### src/rtl/mdu_issue_ctrl_if.sv
// Issue-controller signal bundle between the E stage, the MDU and the hazard unit.
// The master drives the stage/MDU inputs, and the slave is the controller.
interface mdu_issue_ctrl_if #(
    parameter int CNT_W = 16
);
    logic             req;
    logic [3:0]       d_md_op;
    logic [3:0]       e_md_op;
    logic             e_valid;
    logic             mdu_busy;
    logic             start_E;
    logic [3:0]       mdu_op;
    logic             stall_D;
    logic             busy_shadow;
    logic [5:0]       cycles_left;
    logic             mismatch;
    logic [CNT_W-1:0] stall_count;

    modport master (
        output req, d_md_op, e_md_op, e_valid, mdu_busy,
        input  start_E, mdu_op, stall_D, busy_shadow, cycles_left, mismatch, stall_count
    );

    modport slave (
        input  req, d_md_op, e_md_op, e_valid, mdu_busy,
        output start_E, mdu_op, stall_D, busy_shadow, cycles_left, mismatch, stall_count
    );
endinterface

### src/rtl/mdu_issue_ctrl.sv
// MDU issue controller: start/op generation, D-stage hazard stall, and a shadow
// latency countdown that is cross-checked against the MDU's own busy output.
//
// state | meaning
// IDLE  | no MDU operation in flight; a mult/div in E may start
// RUN   | countdown running; cycles_left shows the remaining RUN cycles
// DONE  | hi/lo writeback cycle; the next cycle returns to IDLE
module mdu_issue_ctrl #(
    parameter int MULT_T = 5,
    parameter int DIV_T  = 10,
    parameter int CNT_W  = 16
) (
    input logic              clk,
    input logic              reset,
    mdu_issue_ctrl_if.slave  bus
);
    typedef enum logic [1:0] {IDLE, RUN, DONE} state_t;

    localparam logic [5:0] MULT_LD = 6'(MULT_T);
    localparam logic [5:0] DIV_LD  = 6'(DIV_T);

    state_t           state_q, state_d;
    logic [5:0]       cycles_left_q, cycles_left_d;
    logic             mismatch_q, mismatch_d;
    logic [CNT_W-1:0] stall_count_q, stall_count_d;

    logic e_live;
    logic e_is_muldiv;
    logic e_is_mult;
    logic d_is_md;
    logic start;
    logic busy_shadow;
    logic stall;

    always_comb begin
        e_live      = bus.e_valid && !bus.req;
        e_is_muldiv = (bus.e_md_op >= 4'd1) && (bus.e_md_op <= 4'd4);
        e_is_mult   = (bus.e_md_op == 4'd1) || (bus.e_md_op == 4'd2);
        d_is_md     = (bus.d_md_op >= 4'd1) && (bus.d_md_op <= 4'd8);
        start       = e_live && e_is_muldiv && (state_q == IDLE);
        busy_shadow = (state_q != IDLE);
        stall       = d_is_md && (busy_shadow || bus.mdu_busy || start);
    end

    always_comb begin
        state_d       = state_q;
        cycles_left_d = cycles_left_q;
        mismatch_d    = mismatch_q | (busy_shadow != bus.mdu_busy);
        stall_count_d = stall_count_q;
        if (stall && !(&stall_count_q)) begin
            stall_count_d = stall_count_q + 1'b1;
        end
        // req freezes the countdown because the MDU itself holds during req.
        case (state_q)
            IDLE: begin
                if (start) begin
                    state_d       = RUN;
                    cycles_left_d = e_is_mult ? MULT_LD : DIV_LD;
                end
            end
            RUN: begin
                if (!bus.req) begin
                    if (cycles_left_q <= 6'd1) begin
                        state_d       = DONE;
                        cycles_left_d = 6'd0;
                    end else begin
                        cycles_left_d = cycles_left_q - 6'd1;
                    end
                end
            end
            DONE: begin
                if (!bus.req) begin
                    state_d = IDLE;
                end
            end
            default: begin
                state_d       = IDLE;
                cycles_left_d = 6'd0;
            end
        endcase
    end

    always_ff @(posedge clk) begin
        if (reset) begin
            state_q       <= IDLE;
            cycles_left_q <= 6'd0;
            mismatch_q    <= 1'b0;
            stall_count_q <= '0;
        end else begin
            state_q       <= state_d;
            cycles_left_q <= cycles_left_d;
            mismatch_q    <= mismatch_d;
            stall_count_q <= stall_count_d;
        end
    end

    assign bus.start_E     = start;
    assign bus.mdu_op      = e_live ? bus.e_md_op : 4'd0;
    assign bus.stall_D     = stall;
    assign bus.busy_shadow = busy_shadow;
    assign bus.cycles_left = cycles_left_q;
    assign bus.mismatch    = mismatch_q;
    assign bus.stall_count = stall_count_q;
endmodule
### src/flat_wrapper.sv
// flat-port wrapper written by rule: the top's interface ports become plain ports
module mdu_issue_ctrl_flat 
#(
    parameter int MULT_T = 5,
    parameter int DIV_T  = 10,
    parameter int CNT_W  = 16
)
  (clk, reset, bus_req, bus_d_md_op, bus_e_md_op, bus_e_valid, bus_mdu_busy, bus_start_E, bus_mdu_op, bus_stall_D, bus_busy_shadow, bus_cycles_left, bus_mismatch, bus_stall_count);
  mdu_issue_ctrl_if #(.CNT_W(CNT_W)) bus_i ();
  input logic clk;
  input logic reset;
  input wire logic [$bits(bus_i.req)-1:0] bus_req;
  input wire logic [$bits(bus_i.d_md_op)-1:0] bus_d_md_op;
  input wire logic [$bits(bus_i.e_md_op)-1:0] bus_e_md_op;
  input wire logic [$bits(bus_i.e_valid)-1:0] bus_e_valid;
  input wire logic [$bits(bus_i.mdu_busy)-1:0] bus_mdu_busy;
  output wire logic [$bits(bus_i.start_E)-1:0] bus_start_E;
  output wire logic [$bits(bus_i.mdu_op)-1:0] bus_mdu_op;
  output wire logic [$bits(bus_i.stall_D)-1:0] bus_stall_D;
  output wire logic [$bits(bus_i.busy_shadow)-1:0] bus_busy_shadow;
  output wire logic [$bits(bus_i.cycles_left)-1:0] bus_cycles_left;
  output wire logic [$bits(bus_i.mismatch)-1:0] bus_mismatch;
  output wire logic [$bits(bus_i.stall_count)-1:0] bus_stall_count;
  assign bus_i.req = bus_req;
  assign bus_i.d_md_op = bus_d_md_op;
  assign bus_i.e_md_op = bus_e_md_op;
  assign bus_i.e_valid = bus_e_valid;
  assign bus_i.mdu_busy = bus_mdu_busy;
  assign bus_start_E = bus_i.start_E;
  assign bus_mdu_op = bus_i.mdu_op;
  assign bus_stall_D = bus_i.stall_D;
  assign bus_busy_shadow = bus_i.busy_shadow;
  assign bus_cycles_left = bus_i.cycles_left;
  assign bus_mismatch = bus_i.mismatch;
  assign bus_stall_count = bus_i.stall_count;
  mdu_issue_ctrl #(.MULT_T(MULT_T), .DIV_T(DIV_T), .CNT_W(CNT_W)) u_core (.clk(clk), .reset(reset), .bus(bus_i));
endmodule
### config.mk
export PLATFORM = ihp-sg13g2
export DESIGN_NAME = mdu_issue_ctrl_flat
export DESIGN_NICKNAME = d
export VERILOG_FILES = /design/src/rtl/mdu_issue_ctrl_if.sv /design/src/rtl/mdu_issue_ctrl.sv /design/src/flat_wrapper.sv
export SDC_FILE = /design/constraint.sdc
export NUM_CORES = 1
export LEC_CHECK = 0
export ABC_AREA = 1
export BUFFER_PORTS_ARGS = -buffer_cell sg13g2_buf_2
export CORE_MARGIN = 25
export CORE_UTILIZATION = 44
export CTS_CLUSTER_SIZE = 7
export DETAILED_ROUTE_END_ITERATION = 7
export PLACE_DENSITY_LB_ADDON = 0.25
export SYNTH_ARGS = -nofsm -noshare
export SYNTH_HDL_FRONTEND = slang
export SYNTH_SLANG_ARGS = --single-unit
export TNS_END_PERCENT = 50
### constraint.sdc
create_clock -name clk -period 3.3 [get_ports clk]
set_input_delay 0.33 -clock clk [delete_from_list [all_inputs] [get_ports clk]]
set_output_delay 0.33 -clock clk [all_outputs]
set_load 0.005 [all_outputs]
==> summary.md, run 1 <==
| Metric | Value |
|---|---|
| Status | complete, no violations |
| Slew @ Worst Pin | 0.225 ns |
| RePlAce Congestion | 0.551 |
| Slew Limit Fails | 0 |
| Die Ht | between 100 and 150 um |
| Drt total wl | 5240 um |
| Clock sink total | 25 |
| Final Worst Setup Slack | 1.42 ns |
| Fin crit share | between 50% and 60% |
| DR vias/cell | 4.83 |
| Io pins | 43 |
| Crit start category | register |
| Die width | 128 um |
| Critical Path RT | 3.37 ns |
| Critical Path End Type | register |
| Pin count of the biggest net entering global routing | 9 |
| HP Class | input pin to register |
| Leakage Power | 167 nW |
| Final Hold Viols | 0 |
| First-pass DRT Iterations | 4 |
| Fmax | roughly 0.53 GHz |
| Wire per inst | 19.2 um |
| CTS tree | built |
| Flop-to-flop setup slack | around 1.4 ns |
| Most common cell after layout, fill and taps aside | buf_2 |
| FP Rows | 20 |
| Setup bufs post-CTS | 0 |
| Post-synthesis cell type count | 26 |
| RSZ-0062 raised after global routing | false |
| Number of diodes | 0 |
| Initial antenna violation count | 0 |
| Final Setup Violations | 0 |
| Max stage delay cell, worst path | dfrbpq_1 |
| Arr. time, crit path | 1.95 ns |
| H-tree levels | 2 |
| Clock buffer depth | 2 |
| Period minus WS final | approximately 1.9 ns |
| Clock power share | 20.2% |
| Port buffer count | 42 |
| Vias in the first global route | 1368 |
| Nets@finish | 284 |
| # placed instances | 264 |
| Int Pwr | roughly 510 uW |
| CTS resizes | 0 |
| Total negative slack | 0 ns |
| DPL Wire Length | 4370 um |
| Pre-CTS setup slack | roughly 1.5 ns |
| Register area share after synthesis | 45.3% |
| Logic gate share of total power | between 10% and 20% |
| Crit path kind | register to register |
| Slew HR | 91.0% |
| Power consumption | 618 uW |
| Clk slew on worst S/H paths | ~0.05 ns |
| First-pass GRT wire length | 8320 um |
| Vias | about 1300 |
| Hold_ws | 0.297 ns |
| CTS Buf Count | 5 |
| Net Switching | 109 uW |
| Sequential share of power | 69.4% |
| Top cell type's share of synthesized area | 45.3% |
| YS warnings | 1 |
| Tap cells | 0 |
| Critical path's largest stage delay | 0.22 ns |
| # Max-Cap Violations | 0 |
| Synth Instances | 194 |
| CP max FO | 8 |
| Worst Hold Depth | 2 |
| Max-fanout violation count | 0 |
| Mapped cell area | 0.00270 sq mm |
| Grt total ovfl | 0 |
| Max VDD drop | roughly 1.9 mV |
| Initial Utilization | 46.0% |
| Worst r2r path cells | 12 |
| Root Buffer | buf_4 |
| Iteration-0 DRC Markers | between 70 and 80 |
| Hold-fix buffers, CTS | 0 |
| Final Skew | 0.00395 ns |
| Clk Latency, worst-skew pair | 0.19 ns |
| Critical Path, Cell by Cell | nand2_2 > nor3_2 > nand4_1 > nor3_2 > nand3_1 > nor3_2 > nand3_1 > buf_1 > buf_1 > nand3_1 > nand2_1 > nor2b_1 |
| Fill count | 360 |
| Core area | 0.00588 sq mm |
| Detail Route Antenna Nets | 0 |
| Area grow syn2layout | 23.8% |
| Dpl cell area | between 0.003 and 0.004 sq mm |
| DR DRC count | 0 |
| Switching share of power | between 10% and 20% |
| Post-Layout Inst Area | roughly 0.0033 sq mm |
| Die ar. | 0.0165 sq mm |
| Syn_area_per_cell | between 10 and 15 sq um |
| GRT Resource Usage Total | 4.63% |
| Most frequent cells in the layout | buf_2, nand2_1, a21oi_1 |
| Layout cell share with drive strength beyond 1 | 22.1% |
| Synth area leaders | dfrbpq_1, a21oi_1, nand2_1, nor2_1, inv_1 |
| Area leader, netlist | dfrbpq_1 |
| Pwr Density | 185 mW/mm^2 |
| Final core utilization | between 50% and 60% |
| Final non-filler cell total | 272 |
| Number of synthesized register bits | 25 |
==> state kept, by name (all words and copies together), names as in the netlist <==
signal and flops:
u_core.bus.stall_count 16, u_core.bus.cycles_left 6, u_core.state_q 2, u_core.bus.mismatch 1
==> power by group through the flow <==
stage	logic (mW)	clock network [mW]	registers, mW
floorplan	0.0388	0	0.433
global placement	0.0639	0	0.434
detailed placement	0.0643	0	0.434
CTS	0.0647	0.132	0.428
global route	0.0724	0.146	0.429
finish	0.0640	0.125	0.429
==> Yosys cell counts (all sizes together) <==
| library cell | n |
|---|---|
| a21oi | 30 |
| xor2 | 2 |
| a221oi | 1 |
| buf | 4 |
| xnor2 | 6 |
| nor2 | 25 |
| nor3 | 7 |
| nor4 | 2 |
| o21ai | 6 |
| tiehi | 1 |
| nand2b | 1 |
| inv | 27 |
| dfrbpq | 25 |
| nand2 | 34 |
| nand3 | 13 |
| nand3b | 1 |
| nand4 | 1 |
| nor2b | 7 |
| and3 | 1 |
==> logic make-up (layout without fill, tap and decap cells) <==
kind of cell | Yosys count | after routing | share of synthesized area [%]
buffers and inverters | 31 | 85 | 7.85
DFF | 25 | 25 | 45.3
other | 1 | 25 | 0.268
AOI/OAI and AO/OA | 37 | 37 | 13.0
and+or+nand+nor | 92 | 92 | 29.3
xor gates and xnor gates | 8 | 8 | 4.30
==> layout make-up <==
class | instances | area, sq um | share of cell area, %
multi-input cells | 137 | 1260 | 37.6
flip-flops and latches | 25 | 1220 | 36.6
repair buffers | 50 | 439 | 13.1
tie cells | 25 | 181 | 5.42
inverters | 27 | 152 | 4.56
clock buffers | 5 | 72.6 | 2.17
clock inverters | 3 | 16.3 | 0.488
==> metal layers <==
metal	GRT usage, %	wire length, um
Metal2	11.8	2770
Metal3	7.26	2410
Metal4	0	55
Metal5	0	0
==> critical path, delay by kind of cell (launching register included) <==
family / cells / cell delay [ns]
and+or+nand+nor: 10 / 1.22
buffers and inverters: 2 / 0.32
DFF: 1 / 0.22
==> worst paths after layout <==
kind                             startpoint                         to
setup reg to reg  u_core.bus.stall_count[1]  u_core.bus.stall_count[7]
hold reg to reg   u_core.bus.stall_count[6]  u_core.bus.stall_count[6]
hold / removal                        reset          u_core.state_q[1]
setup / recovery  u_core.bus.stall_count[1]  u_core.bus.stall_count[7]
No activity file was read; power rests on OpenSTA's default activity.
==> inputs of run 2 (changes only) <==
--- a/config.mk
+++ b/config.mk
@@ -5,7 +5,7 @@
 export SDC_FILE = /design/constraint.sdc
 export NUM_CORES = 1
 export LEC_CHECK = 0
-export ABC_AREA = 1
+export ABC_AREA = 0
 export BUFFER_PORTS_ARGS = -buffer_cell sg13g2_buf_2
 export CORE_MARGIN = 25
 export CORE_UTILIZATION = 44
==> constraint.sdc (replaced) <==
create_clock -name clk -period 1.7 [get_ports clk]
set_input_delay 0.17 -clock clk [delete_from_list [all_inputs] [get_ports clk]]
set_output_delay 0.17 -clock clk [all_outputs]
set_load 0.005 [all_outputs]
==> run 2 against run 1 <==
Routed wire length increased by 1.5%. Non-clock buffer count increased by 1. Clock skew decreased by 0.00090 ns. Global-route usage unchanged. Cell area increased by 0.43%. Via count increased by 3.8%. Largest power group unchanged.
==> summary.md, run 2 <==
| Metric | Value |
|---|---|
| Status | complete, no violations |
| Hold path start | reset |
| Core area | 0.00588 sq mm (unchanged) |
| Leakage Power | 167 nW (about the same) |
| Root Buffer | buf_4 |
| Number of diodes | 0 (unchanged) |
| Port buffer count | 42 (unchanged) |
| CTS Buf Count | 5 (unchanged) |
| Commonest cells post-synth | dfrbpq_1, a21oi_1, nor2_1, inv_1, nand3_1 |
| Area leader, netlist | dfrbpq_1 |
| CTS tree | built |
| RSZ-0062 raised after global routing | false |
| Slew HR | 83.9% (-7.1 points) |
| Most frequent cells in the layout | buf_2, dfrbpq_1, tiehi |
| DR DRC count | 0 (unchanged) |
| RePlAce Congestion | 0.545 (-0.98%) |
| Logic gate share of total power | 8.3% (-2.1 points) |
| Critical Path End Type | register |
| Initial antenna violation count | 0 (unchanged) |
| Drt total wl | 5320 um (+1.5%) |
| Die ar. | 0.0165 sq mm (unchanged) |
| Max VDD drop | 2.45 mV (+28%) |
| Crit start category | register |
| Post-Layout Inst Area | 0.00336 sq mm (+0.43%) |
| Net Switching | 190 uW (+73%) |
| Total negative slack | 0 ns (unchanged) |
| HP Class | input pin to register |
| Fin crit share | 86.1% (+29 points) |
| CP max FO | 8 (unchanged) |
| DPL Wire Length | 4380 um (about the same) |
| Wire per inst | 20.7 um (+7.5%) |
| Number of synthesized register bits | 25 (unchanged) |
| GRT Resource Usage Total | 4.63% (unchanged) |
| Detail Route Antenna Nets | 0 (unchanged) |
| Vias in the first global route | 1395 (+2.0%) |
| Initial Utilization | 46.0% (unchanged) |
| Hold EP | u_core.bus.cycles_left[0] |
| Post-synthesis cell type count | 30 (+15%) |
| Max FFs per register | 16 (unchanged) |
| Slew @ Worst Pin | 0.404 ns (+0.179 ns) |
| Hold-fix buffers, CTS | 0 (unchanged) |
| First-pass DRT Iterations | 4 (unchanged) |
| Critical Path RT | 1.77 ns (-1.60 ns) |
| Slew Limit Fails | 0 (unchanged) |
| Pin count of the biggest net entering global routing | 9 (unchanged) |
| Most common cell after layout, fill and taps aside | buf_2 |
| Pwr Density | 342 mW/mm^2 (+85%) |
| First-pass GRT wire length | 8460 um (+1.7%) |
| Nets@finish | 269 (-5.3%) |
| Ys flop type | dfrbpq_1 |
| WL Metal4 | 75 um (+36%) |
| Clk slew on worst S/H paths | 0.05 ns (about the same) |
| CTS resizes | 0 (unchanged) |
| Max-fanout violation count | 0 (unchanged) |
| Sequential share of power | 70.8% (+1.4 points) |
| H-tree levels | 2 (unchanged) |
| Worst r2r path cells | 6 (-6) |
| Clk Latency, worst-skew pair | 0.19 ns (about the same) |
| Most common cell in the netlist | dfrbpq_1 |
| Critical Path, Cell by Cell | nand4_1 > nor4_2 > a221oi_1 > buf_1 > a21o_1 > a21oi_1 |
| Critical path's largest stage delay | 0.26 ns (+0.04 ns) |
| Final Skew | 0.00304 ns (-0.000900 ns) |
| Grt total ovfl | 0 (unchanged) |
| Register area share after synthesis | 45.3% (about the same) |
| Wire length on Metal3 | 2340 um (-2.8%) |
| Fmax | 0.683 GHz (+28%) |
| Max stage delay cell, worst path | nor4_2 |
| Io pins | 43 (unchanged) |
| Metal2 WL | 2900 um (+4.7%) |
| Iteration-0 DRC Markers | 74 (+2.8%) |
| Clock power share | 20.9% (+0.7 points) |
| Flop-to-flop setup slack | 0.24 ns (-1.19 ns) |
| Final Setup Violations | 0 (unchanged) |
| Die width | 128 um (unchanged) |
| Top cell type's share of synthesized area | 45.3% (about the same) |
| # Max-Cap Violations | 0 (unchanged) |
| Layout cell share with drive strength beyond 1 | 19.1% (-3.0 points) |
| Vias | 1363 (+3.8%) |
| RR Endpoint | u_core.bus.stall_count[7] |
| Period minus WS final | 1.46 ns (-0.414 ns) |
| Int Pwr | 960 uW (+89%) |
| FP Rows | 20 (unchanged) |
| Worst Hold Depth | 2 (unchanged) |
| Tap cells | 0 (unchanged) |
| Worst R2R Start | u_core.bus.stall_count[0] |
| Area grow syn2layout | 24.3% |
| Die Ht | 128 um (unchanged) |
| Arr. time, crit path | 1.53 ns (-0.42 ns) |
| Final Hold Viols | 0 (unchanged) |
| Synth Instances | 180 (-7.2%) |
| YS warnings | 1 (unchanged) |
| Power consumption | 1.15 mW (+86%) |
| Synth area leaders | dfrbpq_1, a21oi_1, a21o_1, nor2_1, nand3_1 |
| Clock buffer depth | 2 (unchanged) |
| Crit path kind | register to register |
| Dpl cell area | 0.00327 sq mm (+0.45%) |
| Mapped cell area | 0.00270 sq mm (unchanged) |
| Switching share of power | 16.5% (-1.2 points) |
| DR vias/cell | 5.30 (+9.9%) |
| Syn_area_per_cell | 15.0 sq um (+7.8%) |
| Setup bufs post-CTS | 0 (unchanged) |
| Clock sink total | 25 (unchanged) |
-- run 2: cell count changes in the layout (fill, tap and decap cells not counted), moves of 4 or more --
cell      change
nand2_1      -26
and2_1       +11
nand2b_1      +5
nor4_1        +4
inv_1         -9
nor3_2        -4
o21ai_1       +5
nor2_1        -8
a21o_1       +12
mux2_1        +4
a21oi_1      -10
-- run 2: through the flow --
stage	cells	utilization (%)	setup slack (ns)	hold slack, ns
floorplan	204	-	0.446	0.269
global placement	249	55.6	0.224	0.281
detailed placement	249	55.6	0.175	0.286
CTS	257	57.2	0.232	0.134
global route	257	57.2	0.0592	0.130
finish	257	57.2	0.236	0.135
-- run 2: how the worst max path moves through the flow --
stage | from | to | slack [ns] | cells past startpoint
floorplan | u_core.bus.stall_count[0] | u_core.bus.stall_count[6] | 0.45 | 6
global placement | bus_e_md_op[0] | u_core.bus.stall_count[11] | 0.22 | 7
detailed placement | bus_e_md_op[0] | u_core.bus.stall_count[11] | 0.17 | 7
CTS | u_core.bus.stall_count[0] | u_core.bus.stall_count[1] | 0.23 | 6
global route | u_core.bus.stall_count[0] | u_core.bus.stall_count[11] | 0.06 | 6
finish | u_core.bus.stall_count[0] | u_core.bus.stall_count[7] | 0.24 | 6
-- run 2: area by class of cell --
type,count,area [sq um]
Inverter,15,81.6
Clock inverter,3,16.3
Sequential cell,25,1220
Timing Repair Buffer,51,446
Fill cell,348,2520
Multi-Input combinational cell,133,1340
Clock buffer,5,72.6
Tie cell,25,181
-- run 2: cell families after synthesis --
family	synth area share, %
multiplexers	2.68
AND/OR/NAND/NOR	27.9
other	0.268
AO/OA/AOI/OAI	16.7
buffers and inverters	4.97
flip-flops	45.3
XOR/XNOR	2.15
-- run 2: worst max-delay path, delay by kind of cell, from the launching register on --
family | cells | cell delay, ns
AO/OA/AOI/OAI | 3 | 0.47
buffers and inverters | 1 | 0.19
AND/OR/NAND/NOR | 2 | 0.45
flip-flops | 1 | 0.24
-- run 2: layer usage --
metal	GRT usage [%]	share of wire, %	vias up
Metal2	11.6	55	571
Metal3	7.40	44	19
Metal5	0	0	-
Metal1	-	-	773
Metal4	0	1.4	0
-- run 2: power by group through the flow --
| stage | clock, mW | sequential [mW] | combinational (mW) |
|---|---|---|---|
| 3_5_place_dp | 0 | 0.825 | 0.0955 |
| 4_1_cts | 0.252 | 0.813 | 0.0959 |
| 3_3_place_gp | 0 | 0.825 | 0.0949 |
| 5_1_grt | 0.276 | 0.814 | 0.109 |
| 2_1_floorplan | 0 | 0.824 | 0.0574 |
| 6_report | 0.240 | 0.814 | 0.0957 |
